The PDK used here is ASAP7 with modified .lib files: the timing, capacitance and power values were changed, while the .lef, .gds and wire RC files are unchanged. All results below are for the modified .lib, and differ from what the original PDK gives.

<file path="src/rtl/hypercorex_inst_pkg.sv">
`default_nettype none
// ============================================================================
//  Module      : hypercorex_inst_pkg
//  Description : Shared types and constants for the instruction fetch stage.
//                - fetch_state_e : sequencer state encoding (IDLE/RUN/DONE)
//                - InstNop       : all-zero word driven to the decoder when no
//                                  instruction is valid
//  Revision    : 1.0 - initial release
// ============================================================================
package hypercorex_inst_pkg;

  // Sequencer states, explicitly encoded on two bits.
  typedef enum logic [1:0] {
    IDLE = 2'd0,
    RUN  = 2'd1,
    DONE = 2'd2
  } fetch_state_e;

  // Widest instruction word the NOP constant covers; users slice it down.
  localparam int unsigned MaxInstWidth = 64;

  // Decoder treats an all-zero word as a no-operation.
  localparam logic [MaxInstWidth-1:0] InstNop = '0;

endpackage : hypercorex_inst_pkg
`default_nettype wire

</file>
<file path="src/rtl/inst_fetch_mem.sv">
`default_nettype none
// ============================================================================
//  Module      : inst_fetch_mem
//  Description : Flop-based program memory. One synchronous write port and
//                one combinational read port. Contents are not reset.
//  Ports       : clk        - clock
//                i_wr_en    - write strobe
//                i_wr_addr  - write address
//                i_wr_data  - write data
//                i_rd_addr  - read address
//                o_rd_data  - read data (combinational)
//  Revision    : 1.0 - initial release
// ============================================================================
module inst_fetch_mem
  import hypercorex_inst_pkg::*;
#(
  parameter int unsigned INST_WIDTH = 32,
  parameter int unsigned INST_DEPTH = 64,
  parameter int unsigned ADDR_WIDTH = $clog2(INST_DEPTH)
) (
  input  logic                  clk,
  input  logic                  i_wr_en,
  input  logic [ADDR_WIDTH-1:0] i_wr_addr,
  input  logic [INST_WIDTH-1:0] i_wr_data,
  input  logic [ADDR_WIDTH-1:0] i_rd_addr,
  output logic [INST_WIDTH-1:0] o_rd_data
);

  logic [INST_WIDTH-1:0] r_mem [INST_DEPTH];

  // No reset on the array: program contents survive a reset.
  always_ff @(posedge clk) begin
    if (i_wr_en) begin
      r_mem[i_wr_addr] <= i_wr_data;
    end
  end

  assign o_rd_data = r_mem[i_rd_addr];

endmodule : inst_fetch_mem
`default_nettype wire

</file>
<file path="src/rtl/inst_fetch_ctrl.sv">
`default_nettype none
// ============================================================================
//  Module      : inst_fetch_ctrl
//  Description : Instruction fetch / sequencer stage. Holds the program
//                memory, runs the PC with a single hardware loop region and
//                presents one instruction per cycle to the decoder.
//                Optional single-step mode is built when INST_FETCH_STEP_EN
//                is defined (adds step_mode_i / step_i).
//  Ports       : clk_i, rst_i        - clock, async active-high reset
//                prog_wr_*_i         - program memory write port (IDLE only)
//                cfg_*_i             - program end / loop config, latched on
//                                      start
//                start_i, stop_i     - run control pulses
//                stall_i             - downstream back-pressure
//                step_mode_i, step_i - single-step control (optional)
//                inst_code_o         - instruction to decoder (NOP if invalid)
//                inst_valid_o        - inst_code_o is live
//                pc_o                - current PC
//                busy_o              - sequencer is running
//                done_o              - one-cycle pulse on normal completion
//  Revision    : 1.0 - initial release
// ============================================================================
module inst_fetch_ctrl
  import hypercorex_inst_pkg::*;
#(
  parameter int unsigned INST_WIDTH     = 32,
  parameter int unsigned INST_DEPTH     = 64,
  parameter int unsigned LOOP_CNT_WIDTH = 16,
  parameter int unsigned ADDR_WIDTH     = $clog2(INST_DEPTH)
) (
  input  logic                      clk_i,
  input  logic                      rst_i,
  input  logic                      prog_wr_en_i,
  input  logic [ADDR_WIDTH-1:0]     prog_wr_addr_i,
  input  logic [INST_WIDTH-1:0]     prog_wr_data_i,
  input  logic [ADDR_WIDTH-1:0]     cfg_prog_end_i,
  input  logic [ADDR_WIDTH-1:0]     cfg_loop_start_i,
  input  logic [ADDR_WIDTH-1:0]     cfg_loop_end_i,
  input  logic [LOOP_CNT_WIDTH-1:0] cfg_loop_count_i,
  input  logic                      start_i,
  input  logic                      stop_i,
  input  logic                      stall_i,
`ifdef INST_FETCH_STEP_EN
  input  logic                      step_mode_i,
  input  logic                      step_i,
`endif
  output logic [INST_WIDTH-1:0]     inst_code_o,
  output logic                      inst_valid_o,
  output logic [ADDR_WIDTH-1:0]     pc_o,
  output logic                      busy_o,
  output logic                      done_o
);

  // --------------------------------------------------------------------------
  // Declarations
  // --------------------------------------------------------------------------
  fetch_state_e              r_state;
  fetch_state_e              w_state_next;

  logic [ADDR_WIDTH-1:0]     r_pc;
  logic [ADDR_WIDTH-1:0]     w_pc_next;
  logic [LOOP_CNT_WIDTH-1:0] r_iter;
  logic [LOOP_CNT_WIDTH-1:0] w_iter_next;

  logic [ADDR_WIDTH-1:0]     r_prog_end;
  logic [ADDR_WIDTH-1:0]     r_loop_start;
  logic [ADDR_WIDTH-1:0]     r_loop_end;
  logic [LOOP_CNT_WIDTH-1:0] r_loop_count;

  logic                      w_start_ok;
  logic                      w_step_ok;
  logic                      w_valid;
  logic                      w_consume;
  logic                      w_loop_ok;
  logic                      w_loop_back;
  logic [LOOP_CNT_WIDTH:0]   w_iter_inc;
  logic                      w_mem_we;
  logic [INST_WIDTH-1:0]     w_mem_rd;

  // --------------------------------------------------------------------------
  // Program memory
  // --------------------------------------------------------------------------
  // Writes are only honoured while idle so a running program is never
  // modified underneath the PC.
  assign w_mem_we = prog_wr_en_i && (r_state == IDLE);

  inst_fetch_mem #(
    .INST_WIDTH (INST_WIDTH),
    .INST_DEPTH (INST_DEPTH),
    .ADDR_WIDTH (ADDR_WIDTH)
  ) u_inst_fetch_mem (
    .clk       (clk_i),
    .i_wr_en   (w_mem_we),
    .i_wr_addr (prog_wr_addr_i),
    .i_wr_data (prog_wr_data_i),
    .i_rd_addr (r_pc),
    .o_rd_data (w_mem_rd)
  );

  // --------------------------------------------------------------------------
  // Step gating
  // --------------------------------------------------------------------------
`ifdef INST_FETCH_STEP_EN
  // In step mode an instruction is only offered in the cycle of a step pulse.
  assign w_step_ok = !step_mode_i || step_i;
`else
  assign w_step_ok = 1'b1;
`endif

  // Stop has priority over a simultaneous start.
  assign w_start_ok = start_i && !stop_i;

  assign w_valid   = (r_state == RUN) && w_step_ok;
  assign w_consume = w_valid && !stall_i;

  // --------------------------------------------------------------------------
  // Loop decision
  // --------------------------------------------------------------------------
  // A loop region that is inverted or extends past the program end is treated
  // as absent. The extra counter bit keeps iter+1 from wrapping at the
  // maximum loop count.
  assign w_loop_ok   = (r_loop_end >= r_loop_start) && (r_loop_end <= r_prog_end);
  assign w_iter_inc  = {1'b0, r_iter} + (LOOP_CNT_WIDTH+1)'(1);
  assign w_loop_back = w_loop_ok && (r_pc == r_loop_end) &&
                       (w_iter_inc < {1'b0, r_loop_count});

  // --------------------------------------------------------------------------
  // FSM: state register (also carries PC, iteration counter and config)
  // --------------------------------------------------------------------------
  always_ff @(posedge clk_i or posedge rst_i) begin
    if (rst_i) begin
      r_state      <= IDLE;
      r_pc         <= '0;
      r_iter       <= '0;
      r_prog_end   <= '0;
      r_loop_start <= '0;
      r_loop_end   <= '0;
      r_loop_count <= '0;
    end else begin
      r_state <= w_state_next;
      r_pc    <= w_pc_next;
      r_iter  <= w_iter_next;
      if ((r_state == IDLE) && w_start_ok) begin
        r_prog_end   <= cfg_prog_end_i;
        r_loop_start <= cfg_loop_start_i;
        r_loop_end   <= cfg_loop_end_i;
        r_loop_count <= cfg_loop_count_i;
      end
    end
  end

  // --------------------------------------------------------------------------
  // FSM: next-state logic
  // --------------------------------------------------------------------------
  always_comb begin
    w_state_next = r_state;
    w_pc_next    = r_pc;
    w_iter_next  = r_iter;

    case (r_state)
      IDLE: begin
        if (w_start_ok) begin
          w_state_next = RUN;
          w_pc_next    = '0;
          w_iter_next  = '0;
        end
      end

      RUN: begin
        if (stop_i) begin
          // Abort: the PC is discarded regardless of any consume this cycle.
          w_state_next = IDLE;
          w_pc_next    = '0;
          w_iter_next  = '0;
        end else if (w_consume) begin
          if (w_loop_back) begin
            // Loop-back beats program end when both sit on the same address.
            w_pc_next   = r_loop_start;
            w_iter_next = w_iter_inc[LOOP_CNT_WIDTH-1:0];
          end else if (r_pc == r_prog_end) begin
            w_state_next = DONE;
            w_iter_next  = '0;
          end else begin
            w_pc_next = r_pc + ADDR_WIDTH'(1);
            if (r_pc == r_loop_end) begin
              w_iter_next = '0;
            end
          end
        end
      end

      DONE: begin
        w_state_next = IDLE;
      end

      default: begin
        w_state_next = IDLE;
      end
    endcase
  end

  // --------------------------------------------------------------------------
  // FSM: output logic
  // --------------------------------------------------------------------------
  always_comb begin
    inst_valid_o = w_valid;
    busy_o       = (r_state == RUN);
    done_o       = (r_state == DONE);
    inst_code_o  = w_valid ? w_mem_rd : InstNop[INST_WIDTH-1:0];
  end

  assign pc_o = r_pc;

endmodule : inst_fetch_ctrl
`default_nettype wire

</file>
<file path="config.mk">
export PLATFORM = asap7
export DESIGN_NAME = inst_fetch_ctrl
export DESIGN_NICKNAME = d
export VERILOG_FILES = /design/src/rtl/hypercorex_inst_pkg.sv /design/src/rtl/inst_fetch_mem.sv /design/src/rtl/inst_fetch_ctrl.sv
export SDC_FILE = /design/constraint.sdc
export NUM_CORES = 2
export LEC_CHECK = 0
export BUFFER_PORTS_ARGS = -buffer_cell BUFx2_ASAP7_75t_R
export CORE_MARGIN = 1
export CORE_UTILIZATION = 60
export CORNER = TC
export DETAILED_ROUTE_END_ITERATION = 12
export PLACE_DENSITY = 0.79
export SLEW_MARGIN = 10
export SYNTH_ARGS = -nofsm -noshare
export SYNTH_HDL_FRONTEND = slang
export SYNTH_SLANG_ARGS = --single-unit
export TC_NLDM_LIB_FILES = /design/modified/asap7sc7p5t_AO_RVT_TT_nldm_211120.lib /design/modified/asap7sc7p5t_INVBUF_RVT_TT_nldm_220122.lib /design/modified/asap7sc7p5t_OA_RVT_TT_nldm_211120.lib /design/modified/asap7sc7p5t_SIMPLE_RVT_TT_nldm_211120.lib /design/modified/asap7sc7p5t_SEQ_RVT_TT_nldm_220123.lib
</file>
<file path="constraint.sdc">
# times in ps, capacitances in fF
create_clock -name clk_i -period 475 [get_ports clk_i]
set_clock_uncertainty 5 [all_clocks]
set_input_delay 0 -clock clk_i [delete_from_list [all_inputs] [get_ports clk_i]]
set_output_delay 0 -clock clk_i [all_outputs]
set_load 5 [all_outputs]
</file>
<file path="asap7_excerpts/config.mk">
# Excerpt of asap7/config.mk
# A value set with ?= is a default, which the design's own settings replace.
export DONT_USE_CELLS          = *x1p*_ASAP7* *xp*_ASAP7*
export DONT_USE_CELLS          += SDF* ICG*
export IO_PLACER_H             ?= M4
export IO_PLACER_V             ?= M5
export PLACE_DENSITY ?= 0.60
export MIN_ROUTING_LAYER       ?= M2
export MIN_CLK_ROUTING_LAYER   ?= M4
export MAX_ROUTING_LAYER       ?= M7
</file>
<file path="asap7_excerpts/tech.lef">
# Excerpt of asap7/lef/asap7_tech_1x_201209.lef
LAYER M1
  TYPE ROUTING ;
  DIRECTION VERTICAL ;
  PITCH 0.036 ;
  WIDTH 0.018 ;
END M1
LAYER M2
  TYPE ROUTING ;
  DIRECTION HORIZONTAL ;
  WIDTH 0.018 ;
  PITCH 0.045 0.036 ;
END M2
LAYER M3
  TYPE ROUTING ;
  DIRECTION VERTICAL ;
  PITCH 0.036 ;
  WIDTH 0.018 ;
END M3
LAYER M4
  TYPE ROUTING ;
  DIRECTION HORIZONTAL ;
  PITCH 0.048 ;
  WIDTH 0.024 ;
END M4
LAYER M5
  TYPE ROUTING ;
  DIRECTION VERTICAL ;
  PITCH 0.048 ;
  WIDTH 0.024 ;
END M5
LAYER M6
  TYPE ROUTING ;
  DIRECTION HORIZONTAL ;
  PITCH 0.064 ;
  WIDTH 0.032 ;
END M6
LAYER M7
  TYPE ROUTING ;
  DIRECTION VERTICAL ;
  PITCH 0.064 ;
  WIDTH 0.032 ;
  TYPE ROUTING ;
  DIRECTION VERTICAL ;
END M7
# Excerpt of asap7/lef/asap7sc7p5t_28_R_1x_220121a.lef
SITE asap7sc7p5t
  CLASS CORE ;
  SIZE 0.054 BY 0.270 ;
END asap7sc7p5t
</file>
<file path="asap7_excerpts/setRC.tcl">
# Excerpt of asap7/setRC.tcl
# Resistance in kohm and capacitance in fF, per um of wire. Final timing uses extracted values instead.
set_layer_rc -layer M2 -resistance 4.62311E-02 -capacitance 1.84542E-01
set_layer_rc -layer M3 -resistance 3.63251E-02 -capacitance 1.53955E-01
set_layer_rc -layer M4 -resistance 2.03083E-02 -capacitance 1.89434E-01
set_layer_rc -layer M5 -resistance 1.93005E-02 -capacitance 1.71593E-01
set_layer_rc -layer M6 -resistance 1.18619E-02 -capacitance 1.76146E-01
set_layer_rc -layer M7 -resistance 1.25311E-02 -capacitance 1.47030E-01
set_wire_rc -signal -resistance 3.23151E-02 -capacitance 1.73323E-01
set_wire_rc -clock -resistance 5.13971E-02 -capacitance 1.44549E-01
</file>
<file path="asap7_excerpts/modified/cells.lib">
/* modified .lib (not the original values) */
/* An excerpt, not the whole library; the values are the modified ones that the flow read. It holds,
   for a selection of cell families, the type with the most total area after synthesis. It also
   covers part of the worst setup path after synthesis. Delay tables are given for some arcs of that
   path, cut to the rows and columns near its slews and loads. Where several tables fit an arc's
   edges, the slowest sets its delay; tables that set no delay on this path are left out. Further
   tables are examples, with their first few index points only. All files have the units and
   conditions of the first. Everything else is left out. */
/* /design/modified/asap7sc7p5t_AO_RVT_TT_nldm_211120.lib (modified) */
library (asap7sc7p5t_AO_RVT_TT_nldm_211120) {
  delay_model : table_lookup;
  capacitive_load_unit (1,ff);
  leakage_power_unit : "1pW";
  time_unit : "1ps";
  voltage_unit : "1V";
  input_threshold_pct_fall : 50;
  input_threshold_pct_rise : 50;
  nom_voltage : 0.7;
  output_threshold_pct_fall : 50;
  output_threshold_pct_rise : 50;
  slew_lower_threshold_pct_fall : 10;
  slew_lower_threshold_pct_rise : 10;
  slew_upper_threshold_pct_fall : 90;
  slew_upper_threshold_pct_rise : 90;
  lu_table_template (delay_template_7x7_x1) {
    variable_1 : input_net_transition;
    variable_2 : total_output_net_capacitance;
  }
  power_lut_template (power_template_7x7_x1) {
    variable_1 : input_transition_time;
    variable_2 : total_output_net_capacitance;
  }
  cell (AO21x1_ASAP7_75t_R) {
    area : 0.08748;
    leakage_power () {
      value : 98.2797;
    }
    pin (Y) {
      direction : output;
      function : "(A1 * A2) + (B)";
      internal_power () {
        related_pin : "B";
        when : "(!A1 * !A2)";
        rise_power (power_template_7x7_x1) {
          index_1 ("5, 10, 20");
          index_2 ("0.72, 1.44");
          values ( \
            "0.174855, 0.181868", \
            "0.167658, 0.174275", \
            "0.160606, 0.166183" \
          );
        }
      }
    }
    pin (A1) {
      direction : input;
      capacitance : 0.44482;
      rise_capacitance : 0.44482;
      fall_capacitance : 0.437983;
    }
    pin (A2) {
      direction : input;
      capacitance : 0.456016;
      rise_capacitance : 0.456016;
      fall_capacitance : 0.455688;
    }
    pin (B) {
      direction : input;
      capacitance : 0.45659;
      rise_capacitance : 0.451608;
      fall_capacitance : 0.45659;
    }
  }
  cell (AO32x1_ASAP7_75t_R) {
    area : 0.11664;
    pin (Y) {
      direction : output;
      function : "(A1 * A2 * A3) + (B1 * B2)";
      timing () {
        related_pin : "B1";
        timing_sense : positive_unate;
        timing_type : combinational;
        when : "(A1 * A2 * !A3 * B2)";
        cell_rise (delay_template_7x7_x1) {
          index_1 ("10, 20, 40");
          index_2 ("0.72, 1.44");
          values ( \
            "24.6415, 28.6383", \
            "27.7677, 31.7302", \
            "33.4077, 37.4489" \
          );
        }
      }
    }
    pin (A1) {
      direction : input;
      capacitance : 0.401919;
      rise_capacitance : 0.398809;
      fall_capacitance : 0.401919;
    }
    pin (A2) {
      direction : input;
      capacitance : 0.333498;
      rise_capacitance : 0.333498;
      fall_capacitance : 0.330546;
    }
    pin (A3) {
      direction : input;
      capacitance : 0.372262;
      rise_capacitance : 0.372262;
      fall_capacitance : 0.368841;
    }
    pin (B1) {
      direction : input;
      capacitance : 0.354441;
      rise_capacitance : 0.354441;
      fall_capacitance : 0.35443;
    }
    pin (B2) {
      direction : input;
      capacitance : 0.320906;
      rise_capacitance : 0.320906;
      fall_capacitance : 0.316379;
    }
  }
}
/* /design/modified/asap7sc7p5t_INVBUF_RVT_TT_nldm_220122.lib (modified) */
library (asap7sc7p5t_INVBUF_RVT_TT_nldm_211120) {
  lu_table_template (delay_template_7x7_x1) {
    variable_1 : input_net_transition;
    variable_2 : total_output_net_capacitance;
  }
  cell (BUFx2_ASAP7_75t_R) {
    area : 0.0729;
    leakage_power () {
      value : 177.354;
    }
    pin (Y) {
      direction : output;
      function : "A";
    }
    pin (A) {
      direction : input;
      capacitance : 0.518251;
      rise_capacitance : 0.518251;
      fall_capacitance : 0.518203;
    }
  }
  cell (BUFx3_ASAP7_75t_R) {
    area : 0.08748;
    pin (Y) {
      direction : output;
      function : "A";
      timing () {
        related_pin : "A";
        timing_sense : positive_unate;
        timing_type : combinational;
        cell_rise (delay_template_7x7_x1) {
          index_1 ("10, 20");
          index_2 ("1.44, 2.88");
          values ( \
            "9.92264, 11.3118", \
            "11.8316, 13.2069" \
          );
        }
      }
    }
    pin (A) {
      direction : input;
      capacitance : 0.610702;
      rise_capacitance : 0.610702;
      fall_capacitance : 0.610679;
    }
  }
  cell (INVx1_ASAP7_75t_R) {
    area : 0.04374;
    leakage_power () {
      value : 38.3691;
    }
    pin (Y) {
      direction : output;
      function : "!A";
      timing () {
        related_pin : "A";
        timing_sense : negative_unate;
        timing_type : combinational;
        cell_rise (delay_template_7x7_x1) {
          index_1 ("5, 10");
          index_2 ("0.72, 1.44");
          values ( \
            "4.00615, 5.70792", \
            "5.04563, 6.73722" \
          );
        }
      }
    }
    pin (A) {
      direction : input;
      capacitance : 0.495942;
      rise_capacitance : 0.495942;
      fall_capacitance : 0.495718;
    }
  }
}
/* /design/modified/asap7sc7p5t_OA_RVT_TT_nldm_211120.lib (modified) */
library (asap7sc7p5t_OA_RVT_TT_nldm_211120) {
  lu_table_template (delay_template_7x7_x1) {
    variable_1 : input_net_transition;
    variable_2 : total_output_net_capacitance;
  }
  cell (OA211x2_ASAP7_75t_R) {
    area : 0.11664;
    leakage_power () {
      value : 155.277;
    }
    pin (Y) {
      direction : output;
      function : "(A1 * B * C) + (A2 * B * C)";
    }
    pin (A1) {
      direction : input;
      capacitance : 0.42464;
      rise_capacitance : 0.420317;
      fall_capacitance : 0.42464;
    }
    pin (A2) {
      direction : input;
      capacitance : 0.44971;
      rise_capacitance : 0.449486;
      fall_capacitance : 0.44971;
    }
    pin (B) {
      direction : input;
      capacitance : 0.342616;
      rise_capacitance : 0.342616;
      fall_capacitance : 0.337168;
    }
    pin (C) {
      direction : input;
      capacitance : 0.351875;
      rise_capacitance : 0.351875;
      fall_capacitance : 0.344395;
    }
  }
  cell (OA21x2_ASAP7_75t_R) {
    area : 0.10206;
    pin (Y) {
      direction : output;
      function : "(A1 * B) + (A2 * B)";
      timing () {
        related_pin : "A1";
        timing_sense : positive_unate;
        timing_type : combinational;
        cell_rise (delay_template_7x7_x1) {
          index_1 ("20, 40, 80");
          index_2 ("1.44, 2.88");
          values ( \
            "25.0772, 28.5881", \
            "30.4781, 34.0649", \
            "37.919, 41.6023" \
          );
        }
      }
    }
    pin (A1) {
      direction : input;
      capacitance : 0.482575;
      rise_capacitance : 0.476016;
      fall_capacitance : 0.482575;
    }
    pin (A2) {
      direction : input;
      capacitance : 0.508855;
      rise_capacitance : 0.508014;
      fall_capacitance : 0.508855;
    }
    pin (B) {
      direction : input;
      capacitance : 0.498209;
      rise_capacitance : 0.498209;
      fall_capacitance : 0.491647;
    }
  }
}
/* /design/modified/asap7sc7p5t_SIMPLE_RVT_TT_nldm_211120.lib (modified) */
library (asap7sc7p5t_SIMPLE_RVT_TT_nldm_211120) {
  lu_table_template (delay_template_7x7_x1) {
    variable_1 : input_net_transition;
    variable_2 : total_output_net_capacitance;
  }
  power_lut_template (power_template_7x7_x1) {
    variable_1 : input_transition_time;
    variable_2 : total_output_net_capacitance;
  }
  cell (AND2x2_ASAP7_75t_R) {
    area : 0.08748;
    leakage_power () {
      value : 151.284;
    }
    pin (Y) {
      direction : output;
      function : "(A * B)";
      timing () {
        related_pin : "A";
        timing_sense : positive_unate;
        timing_type : combinational;
        cell_rise (delay_template_7x7_x1) {
          index_1 ("5, 10, 20");
          index_2 ("1.44, 2.88");
          values ( \
            "11.1843, 13.2467", \
            "11.8815, 13.9376", \
            "13.2102, 15.2628" \
          );
        }
      }
    }
    pin (A) {
      direction : input;
      capacitance : 0.45916;
      rise_capacitance : 0.45916;
      fall_capacitance : 0.446598;
    }
    pin (B) {
      direction : input;
      capacitance : 0.500006;
      rise_capacitance : 0.499724;
      fall_capacitance : 0.500006;
    }
  }
  cell (MAJx2_ASAP7_75t_R) {
    area : 0.13122;
    leakage_power () {
      value : 259.566;
    }
    pin (Y) {
      direction : output;
      function : "(A * B) + (A * C) + (B * C)";
      timing () {
        related_pin : "A";
        timing_sense : positive_unate;
        timing_type : combinational;
        cell_rise (delay_template_7x7_x1) {
          index_1 ("5, 10, 20");
          index_2 ("1.44, 2.88");
          values ( \
            "21.1523, 24.9057", \
            "22.5922, 26.3381", \
            "25.7495, 29.4808" \
          );
        }
      }
    }
    pin (A) {
      direction : input;
      capacitance : 0.60957;
      rise_capacitance : 0.609199;
      fall_capacitance : 0.60957;
    }
    pin (B) {
      direction : input;
      capacitance : 1.15026;
      rise_capacitance : 1.14115;
      fall_capacitance : 1.15026;
    }
    pin (C) {
      direction : input;
      capacitance : 0.97819;
      rise_capacitance : 0.97819;
      fall_capacitance : 0.977342;
    }
  }
  cell (NAND2x1_ASAP7_75t_R) {
    area : 0.08748;
    leakage_power () {
      value : 88.4984;
    }
    pin (Y) {
      direction : output;
      function : "(!A) + (!B)";
      timing () {
        related_pin : "A";
        timing_sense : negative_unate;
        timing_type : combinational;
        cell_rise (delay_template_7x7_x1) {
          index_1 ("5, 10");
          index_2 ("0.72, 1.44");
          values ( \
            "7.26397, 9.33891", \
            "8.46475, 10.6078" \
          );
        }
      }
    }
    pin (A) {
      direction : input;
      capacitance : 0.70303;
      rise_capacitance : 0.70303;
      fall_capacitance : 0.677319;
    }
    pin (B) {
      direction : input;
      capacitance : 0.703135;
      rise_capacitance : 0.702079;
      fall_capacitance : 0.703135;
    }
  }
  cell (NOR2x1_ASAP7_75t_R) {
    area : 0.08748;
    leakage_power () {
      value : 62.3677;
    }
    pin (Y) {
      direction : output;
      function : "(!A * !B)";
      internal_power () {
        related_pin : "B";
        rise_power (power_template_7x7_x1) {
          index_1 ("5, 10, 20");
          index_2 ("0.72, 1.44");
          values ( \
            "0.403703, 0.411615", \
            "0.390904, 0.403079", \
            "0.382116, 0.388603" \
          );
        }
      }
    }
    pin (A) {
      direction : input;
      capacitance : 0.921251;
      rise_capacitance : 0.886644;
      fall_capacitance : 0.921251;
    }
    pin (B) {
      direction : input;
      capacitance : 0.935806;
      rise_capacitance : 0.935806;
      fall_capacitance : 0.933533;
    }
  }
  cell (NOR3x2_ASAP7_75t_R) {
    area : 0.2916;
    pin (Y) {
      direction : output;
      function : "(!A * !B * !C)";
      timing () {
        related_pin : "A";
        timing_sense : negative_unate;
        timing_type : combinational;
        cell_rise (delay_template_7x7_x1) {
          index_1 ("20, 40");
          index_2 ("2.88, 5.76");
          values ( \
            "16.2204, 21.9185", \
            "20.2177, 27.4002" \
          );
        }
      }
    }
    pin (A) {
      direction : input;
      capacitance : 2.44982;
      rise_capacitance : 2.44982;
      fall_capacitance : 2.44261;
    }
    pin (B) {
      direction : input;
      capacitance : 2.39581;
      rise_capacitance : 2.30204;
      fall_capacitance : 2.39581;
    }
    pin (C) {
      direction : input;
      capacitance : 2.2101;
      rise_capacitance : 2.10605;
      fall_capacitance : 2.2101;
    }
  }
  cell (OR3x1_ASAP7_75t_R) {
    area : 0.08748;
    leakage_power () {
      value : 99.7744;
    }
    pin (Y) {
      direction : output;
      function : "(A) + (B) + (C)";
      timing () {
        related_pin : "B";
        timing_sense : positive_unate;
        timing_type : combinational;
        cell_fall (delay_template_7x7_x1) {
          index_1 ("10, 20");
          index_2 ("1.44, 2.88, 5.76, 11.52");
          values ( \
            "28.9406, 34.2846, 43.5482, 60.7553", \
            "31.0979, 36.4388, 45.7039, 62.9239" \
          );
        }
      }
    }
    pin (A) {
      direction : input;
      capacitance : 0.414056;
      rise_capacitance : 0.414056;
      fall_capacitance : 0.412588;
    }
    pin (B) {
      direction : input;
      capacitance : 0.387143;
      rise_capacitance : 0.37922;
      fall_capacitance : 0.387143;
    }
    pin (C) {
      direction : input;
      capacitance : 0.387344;
      rise_capacitance : 0.378681;
      fall_capacitance : 0.387344;
    }
  }
  cell (TIEHIx1_ASAP7_75t_R) {
    area : 0.04374;
    leakage_power () {
      value : 0.938211;
    }
    pin (H) {
      direction : output;
      function : "1";
    }
  }
  cell (XNOR2x2_ASAP7_75t_R) {
    area : 0.16038;
    leakage_power () {
      value : 212.883;
    }
    pin (Y) {
      direction : output;
      function : "(A * B) + (!A * !B)";
      timing () {
        related_pin : "A";
        timing_sense : positive_unate;
        timing_type : combinational;
        when : "B";
        cell_rise (delay_template_7x7_x1) {
          index_1 ("5, 10, 20");
          index_2 ("1.44, 2.88, 5.76");
          values ( \
            "13.4065, 15.669, 19.5545", \
            "14.1133, 16.3756, 20.2618", \
            "15.4897, 17.7444, 21.6162" \
          );
        }
      }
    }
    pin (A) {
      direction : input;
      capacitance : 0.962928;
      rise_capacitance : 0.958709;
      fall_capacitance : 0.962928;
    }
    pin (B) {
      direction : input;
      capacitance : 0.930945;
      rise_capacitance : 0.930945;
      fall_capacitance : 0.827412;
    }
  }
}
/* /design/modified/asap7sc7p5t_SEQ_RVT_TT_nldm_220123.lib (modified) */
library (asap7sc7p5t_SEQ_RVT_TT_nldm_220123) {
  lu_table_template (delay_template_7x7) {
    variable_1 : input_net_transition;
    variable_2 : total_output_net_capacitance;
  }
  power_lut_template (passive_power_template_7x1) {
    variable_1 : input_transition_time;
  }
  cell (DFFASRHQNx1_ASAP7_75t_R) {
    area : 0.37908;
    pin (QN) {
      direction : output;
      function : "IQN";
      timing () {
        related_pin : "CLK";
        timing_sense : non_unate;
        timing_type : rising_edge;
        cell_fall (delay_template_7x7) {
          index_1 ("5, 10");
          index_2 ("1.44, 2.88, 5.76, 11.52");
          values ( \
            "31.9732, 36.9689, 44.3549, 56.243", \
            "32.9218, 37.92, 45.306, 57.1967" \
          );
        }
      }
    }
    pin (CLK) {
      direction : input;
      capacitance : 0.435125;
      rise_capacitance : 0.435125;
      fall_capacitance : 0.43343;
    }
    pin (D) {
      direction : input;
      capacitance : 0.527978;
      rise_capacitance : 0.527978;
      fall_capacitance : 0.52523;
    }
    pin (RESETN) {
      direction : input;
      capacitance : 0.695403;
      rise_capacitance : 0.695403;
      fall_capacitance : 0.693085;
    }
    pin (SETN) {
      direction : input;
      capacitance : 1.01468;
      rise_capacitance : 1.01261;
      fall_capacitance : 1.01468;
    }
    ff (IQN,IQNN) {
      clear : "!SETN";
      clocked_on : "CLK";
      next_state : "!D";
      preset : "!RESETN";
    }
  }
  cell (DFFHQNx1_ASAP7_75t_R) {
    area : 0.2916;
    leakage_power () {
      value : 298.658;
    }
    pin (QN) {
      direction : output;
      function : "IQN";
    }
    pin (CLK) {
      direction : input;
      capacitance : 0.446252;
      rise_capacitance : 0.445999;
      fall_capacitance : 0.446252;
      internal_power () {
        when : "(!D * !QN)";
        fall_power (passive_power_template_7x1) {
          index_1 ("5, 10");
          values ( \
            "0.791895, 0.787159" \
          );
        }
      }
    }
    pin (D) {
      direction : input;
      capacitance : 0.525293;
      rise_capacitance : 0.525293;
      fall_capacitance : 0.522364;
    }
    ff (IQN,IQNN) {
      clocked_on : "CLK";
      next_state : "!D";
    }
  }
}
</file>
(results with the modified .lib)
# Cells and area after synthesis, for the excerpt's cell types
# lib_cell n total_area_um2
set synth_cells_by_type {}
lappend synth_cells_by_type {DFFHQNx1 2048 597.197}
lappend synth_cells_by_type {AO21x1 2944 257.541}
lappend synth_cells_by_type {NOR2x1 2060 180.209}
lappend synth_cells_by_type {BUFx2 1104 80.482}
lappend synth_cells_by_type {AND2x2 503 44.002}
lappend synth_cells_by_type {DFFASRHQNx1 58 21.987}
lappend synth_cells_by_type {OR3x1 155 13.559}
lappend synth_cells_by_type {OA211x2 113 13.180}
lappend synth_cells_by_type {OA21x2 55 5.613}
lappend synth_cells_by_type {NAND2x1 51 4.461}
lappend synth_cells_by_type {XNOR2x2 18 2.887}
lappend synth_cells_by_type {INVx1 57 2.493}
lappend synth_cells_by_type {AO32x1 14 1.633}
lappend synth_cells_by_type {BUFx3 6 0.525}
lappend synth_cells_by_type {MAJx2 4 0.525}
lappend synth_cells_by_type {NOR3x2 1 0.292}
lappend synth_cells_by_type {TIEHIx1 1 0.044}
lappend synth_cells_by_type {{types not in the excerpt (23)} 972 122.472}
lappend synth_cells_by_type {{all cells} 10164 1349.102}

# Worst setup path after synthesis, arc by arc
# OpenSTA, ideal clock, no wires.
dict set report synth_launch {
  path_type {register -> register}
  launch_clk_at_ps 0.0
}
# lib_cell pins edge_in_out in_slew_ps load_fF cell_delay_ps
set synth_arcs {}
lappend synth_arcs {DFFASRHQNx1 {CLK -> QN} {rise -> fall} 0.0 3.91 38.7}
lappend synth_arcs {OR3x1 {C -> Y} {fall -> fall} 24.6 0.52 27.9}
lappend synth_arcs {BUFx2 {A -> Y} {fall -> fall} 9.6 5.59 16.3}
lappend synth_arcs {OR3x1 {B -> Y} {fall -> fall} 13.4 3.06 35.6}
lappend synth_arcs {OR3x1 {C -> Y} {fall -> fall} 24.5 0.61 28.3}
lappend synth_arcs {BUFx3 {A -> Y} {fall -> fall} 10.2 3.58 12.5}
lappend synth_arcs {AO33x2 {A2 -> Y} {fall -> fall} 7.4 0.34 37.8}
lappend synth_arcs {OA211x2 {B -> Y} {fall -> fall} 11.9 0.39 33.5}
lappend synth_arcs {OR4x2 {B -> Y} {fall -> fall} 11.6 4.37 47.8}
lappend synth_arcs {NOR3x2 {A -> Y} {fall -> rise} 25.0 3.97 19.5}
lappend synth_arcs {OA21x2 {A1 -> Y} {rise -> rise} 27.4 1.00 26.0}
lappend synth_arcs {AO32x1 {B1 -> Y} {rise -> rise} 10.3 0.61 24.1}
lappend synth_arcs {BUFx3 {A -> Y} {rise -> rise} 13.1 0.53 9.6}
dict set report synth_capture {
  t_arrival_ps 357.6
  t_required_ps 460.1
  path_slack_ps 102.5
}

(results with the modified .lib)
==> metrics.md <==
| Metric | Value |
|---|---|
| Outcome | finished clean |
| Post_cts resized | 0 |
| Startpoint types | flip-flop |
| Post-detail-place hpwl | about 18,000 um |
| Drt pass-1 iters | 5 |
| Distinct cell type count after synthesis | 40 |
| Row cnt | 175 |
| Number of CTS-inserted buffers | approximately 110 |
| CP peak stage delay | 53 ps |
| Mean routed wirelength per cell | about 3.2 um |
| FF/Latch Area | around 620 sq um |
| Boundary pin count | 119 |
| Clock transition at path regs | 13 ps |
| PnR worst setup slack | approximately 27 ps |
| Vias in the first global route | 82,500 |
| Congestion Overflow GR | 0 |
| Simple-Gate Fraction of Synth Area | 0.205 |
| Synth warn | 1 |
| Adder-cell share of the synthesized area | 0.000389 |
| Seq/Total Area, Yosys | 0.459 |
| Fin. max-slew vios | 0 |
| Port Buffer Count | 118 |
| Area of the multi-input gates | 646 sq um |
| Clock root buffer | BUFx16f |
| Tmin final | 448 ps |
| Worst slew margin | 0.142 |
| Initial core utilization | 0.603 |
| Residual DRC | 0 |
| DIE HEIGHT | 49.4 um |
| Hold Crit Class | input port to flip-flop |
| Clk sinks | 2,106 |
| Async S/R FF share, synth | 0.0275 |
| Xor/xnor cell area share of the yosys netlist | 0.00345 |
| VDD IR max | 7.97 mV |
| Final net count | between 9,000 and 10,000 |
| H-tree depth | 3 |
| Compound-Gate Fraction of Synth Area | 0.271 |
| Synthesis-to-layout area growth | 3.29% |
| First-pass GRT wire length | roughly 48,000 um |
| Number of routed nets with antenna violations | 0 |
| Top FF cell, synth | DFFHQNx1 |
| Via density | 9.12 |
| Maximum root-to-sink buffer count | 3 |
| All-Layer GR Usage | 0.156 |
| Most frequent cell after synthesis | AO21x1 |
| Total Routed Length | 33,100 um |
| Setup violators final | 0 |
| Ant. Diodes | 0 |
| Placed cell areas | between 1000 and 1500 sq um |
| WP data arrival | 443 ps |
| Yosys top cell area share | 0.443 |
| Fillcell total | 10,300 |
| Die Width | 49.4 um |
| Worst slew pin tran | between 200 and 300 ps |
| M3 WL | 16,100 um |
| Pre-CTS WS | 56.8 ps |
| Final setup TNS | 0 ps |
| Maximum net fanout on the critical path | 84 |
| Cells after Synth | 10,200 |
| Finished Cell Area | about 1400 sq um |
| Gpl congestion | 0.582 |
| Wl on M2 | between 10,000 and 15,000 um |
| MaxCap Viol Count | 0 |
| Synthesized area per cell | 0.133 sq um |
| Largest net degree at the start of global routing | 105 |
| Final Hold Viols | 0 |
| DR iter-0 viols | between 2,000 and 3,000 |
| Netlist Area Pre-Place | 1350 sq um |
| Period utilization | 0.942 |
| Fmax | ~2200 MHz |
| Post-synth top area cell | DFFHQNx1 |
| Power per cell area | 17,300 nW/um^2 |
| Hold_buf cts | 359 |
| Fraction of layout cells with a size suffix above 1 | 0.160 |
| Critical Path, Cell by Cell | BUFx6f, NOR2x1, BUFx10, AO221x1, AO221x1, OA211x2, OR3x1, AO21x1, AOI211x1, BUFx2 |
| RSZ-0062 raised after global routing | no |
| PnR Total Power | 24,100 uW |
| WL M4 | ~5000 um |
| Crit path kind | flip-flop to output pin |
| Crit end category | output pin |
| CTS tree | built |
| Largest family of logic cells by synthesized area | compound AO/OA/AOI/OAI gates |
| Die Area | between 2000 and 2500 sq um |
| Critical Path RT | 470 ps |
| Core Area | 2240 sq um |
| Top cells by area, synth | DFFHQNx1 (44%), AO21x1 (19%), NOR2x1 (13%) |
| Slowest CP cell | DFFASRHQNx1 |
| Via count | 94,700 |
| Setup bufs post-CTS | 0 |
| CP most frequent cell | AO221x1 |
| Synth cell count leaders | AO21x1 (2,944), NOR2x1 (2,060), DFFHQNx1 (2,048) |
| Later-pin clock latency in the skew report | 61 ps |
| Leakage power | 1.31 uW |
| Yosys reg bits | 2,106 |
final timing paths:
kind	from	to	slack, ps	depth (start not counted)
max	pc_o[1]	inst_code_o[31]	27	10
min	prog_wr_data_i[9]	u_inst_fetch_mem.r_mem[42][9]	12	4
max reg2reg	r_iter[6]	r_state[0]	36	10
min reg2reg	pc_o[5]	pc_o[5]	40	2
max in group asynchronous	rst_i	r_loop_count[6]	416	11
min in group asynchronous	rst_i	r_loop_start[4]	24	11
metal layers:
layer	vias to the layer above	track usage	share of wire
M3	8145	0.326	0.49
M7	-	0.000497	0.00045
M2	51600	0.366	0.33
M1	34200	-	-
M5	17	0.0285	0.027
M6	7	0.0000251	0.00021
M4	672	0.0383	0.15
cell usage in the layout, fill, tap and decap left out, types with 27 or more instances in the layout:
cell type | synthesis | final
BUFx6f | 1 | 47
AND3x1 | 245 | 245
BUFx3 | 6 | 100
BUFx24 | 0 | 99
BUFx2 | 1104 | 477
DFFASRHQNx1 | 58 | 58
OR3x1 | 155 | 155
AO221x1 | 554 | 554
AOI21x1 | 27 | 27
OA21x2 | 55 | 55
TIEHIx1 | 1 | 58
AO21x1 | 2944 | 2944
NOR2x1 | 2060 | 2060
INVx1 | 57 | 68
DFFHQNx1 | 2048 | 2048
OR2x2 | 58 | 58
AND2x2 | 503 | 503
NAND2x1 | 51 | 51
OA211x2 | 113 | 113
through the flow:
stage / instances / util / hold WS (ps)
6_report: 10400 / 0.623 / 11.9
5_1_grt: 10400 / 0.623 / 7.01
4_1_cts: 10400 / 0.623 / 0.148
3_5_place_dp: 9819 / 0.585 / 13.3
3_3_place_gp: 9817 / 0.585 / 18.8
2_1_floorplan: 10200 / - / 9.30
flip-flops by register name, summed over array words and instances (netlist names):
register and count:
r_state 2, r_loop_end 6, r_loop_count 16, pc_o 6, r_prog_end 6, r_loop_start 6, u_inst_fetch_mem.r_mem 2048, r_iter 16
layout make-up:
| class | instances | share of cell area |
|---|---|---|
| multi-input cells | 6889 | 0.464 |
| flip-flops and latches | 2106 | 0.444 |
| repair buffers | 630 | 0.0372 |
| clock buffers | 120 | 0.0358 |
| well taps | 438 | 0.00917 |
| clock inverters | 78 | 0.00606 |
| inverters | 57 | 0.00187 |
| tie cells | 58 | 0.00182 |
cell families after synthesis:
group	after synthesis
DFF	2106
other	1
AOI/OAI and AO/OA	3729
adders and majority gates	4
xor gates and xnor gates	29
and+or+nand+nor	3127
buffers and inverters	1168
where the power goes:
group / internal (uW) / switching, uW / total [uW]
clock: 3140 / 1810 / 4960
combinational: 5070 / 2210 / 7280
sequential: 11000 / 936 / 11900
total: 19200 / 4950 / 24100
worst max-delay path: cells and delay by family (launching register included):
family,cells,cell delay [ps]
AO/OA/AOI/OAI,5,168
buffers and inverters,3,62
flip-flops,1,53
AND/OR/NAND/NOR,2,51
(Power assumes the default switching activity.)
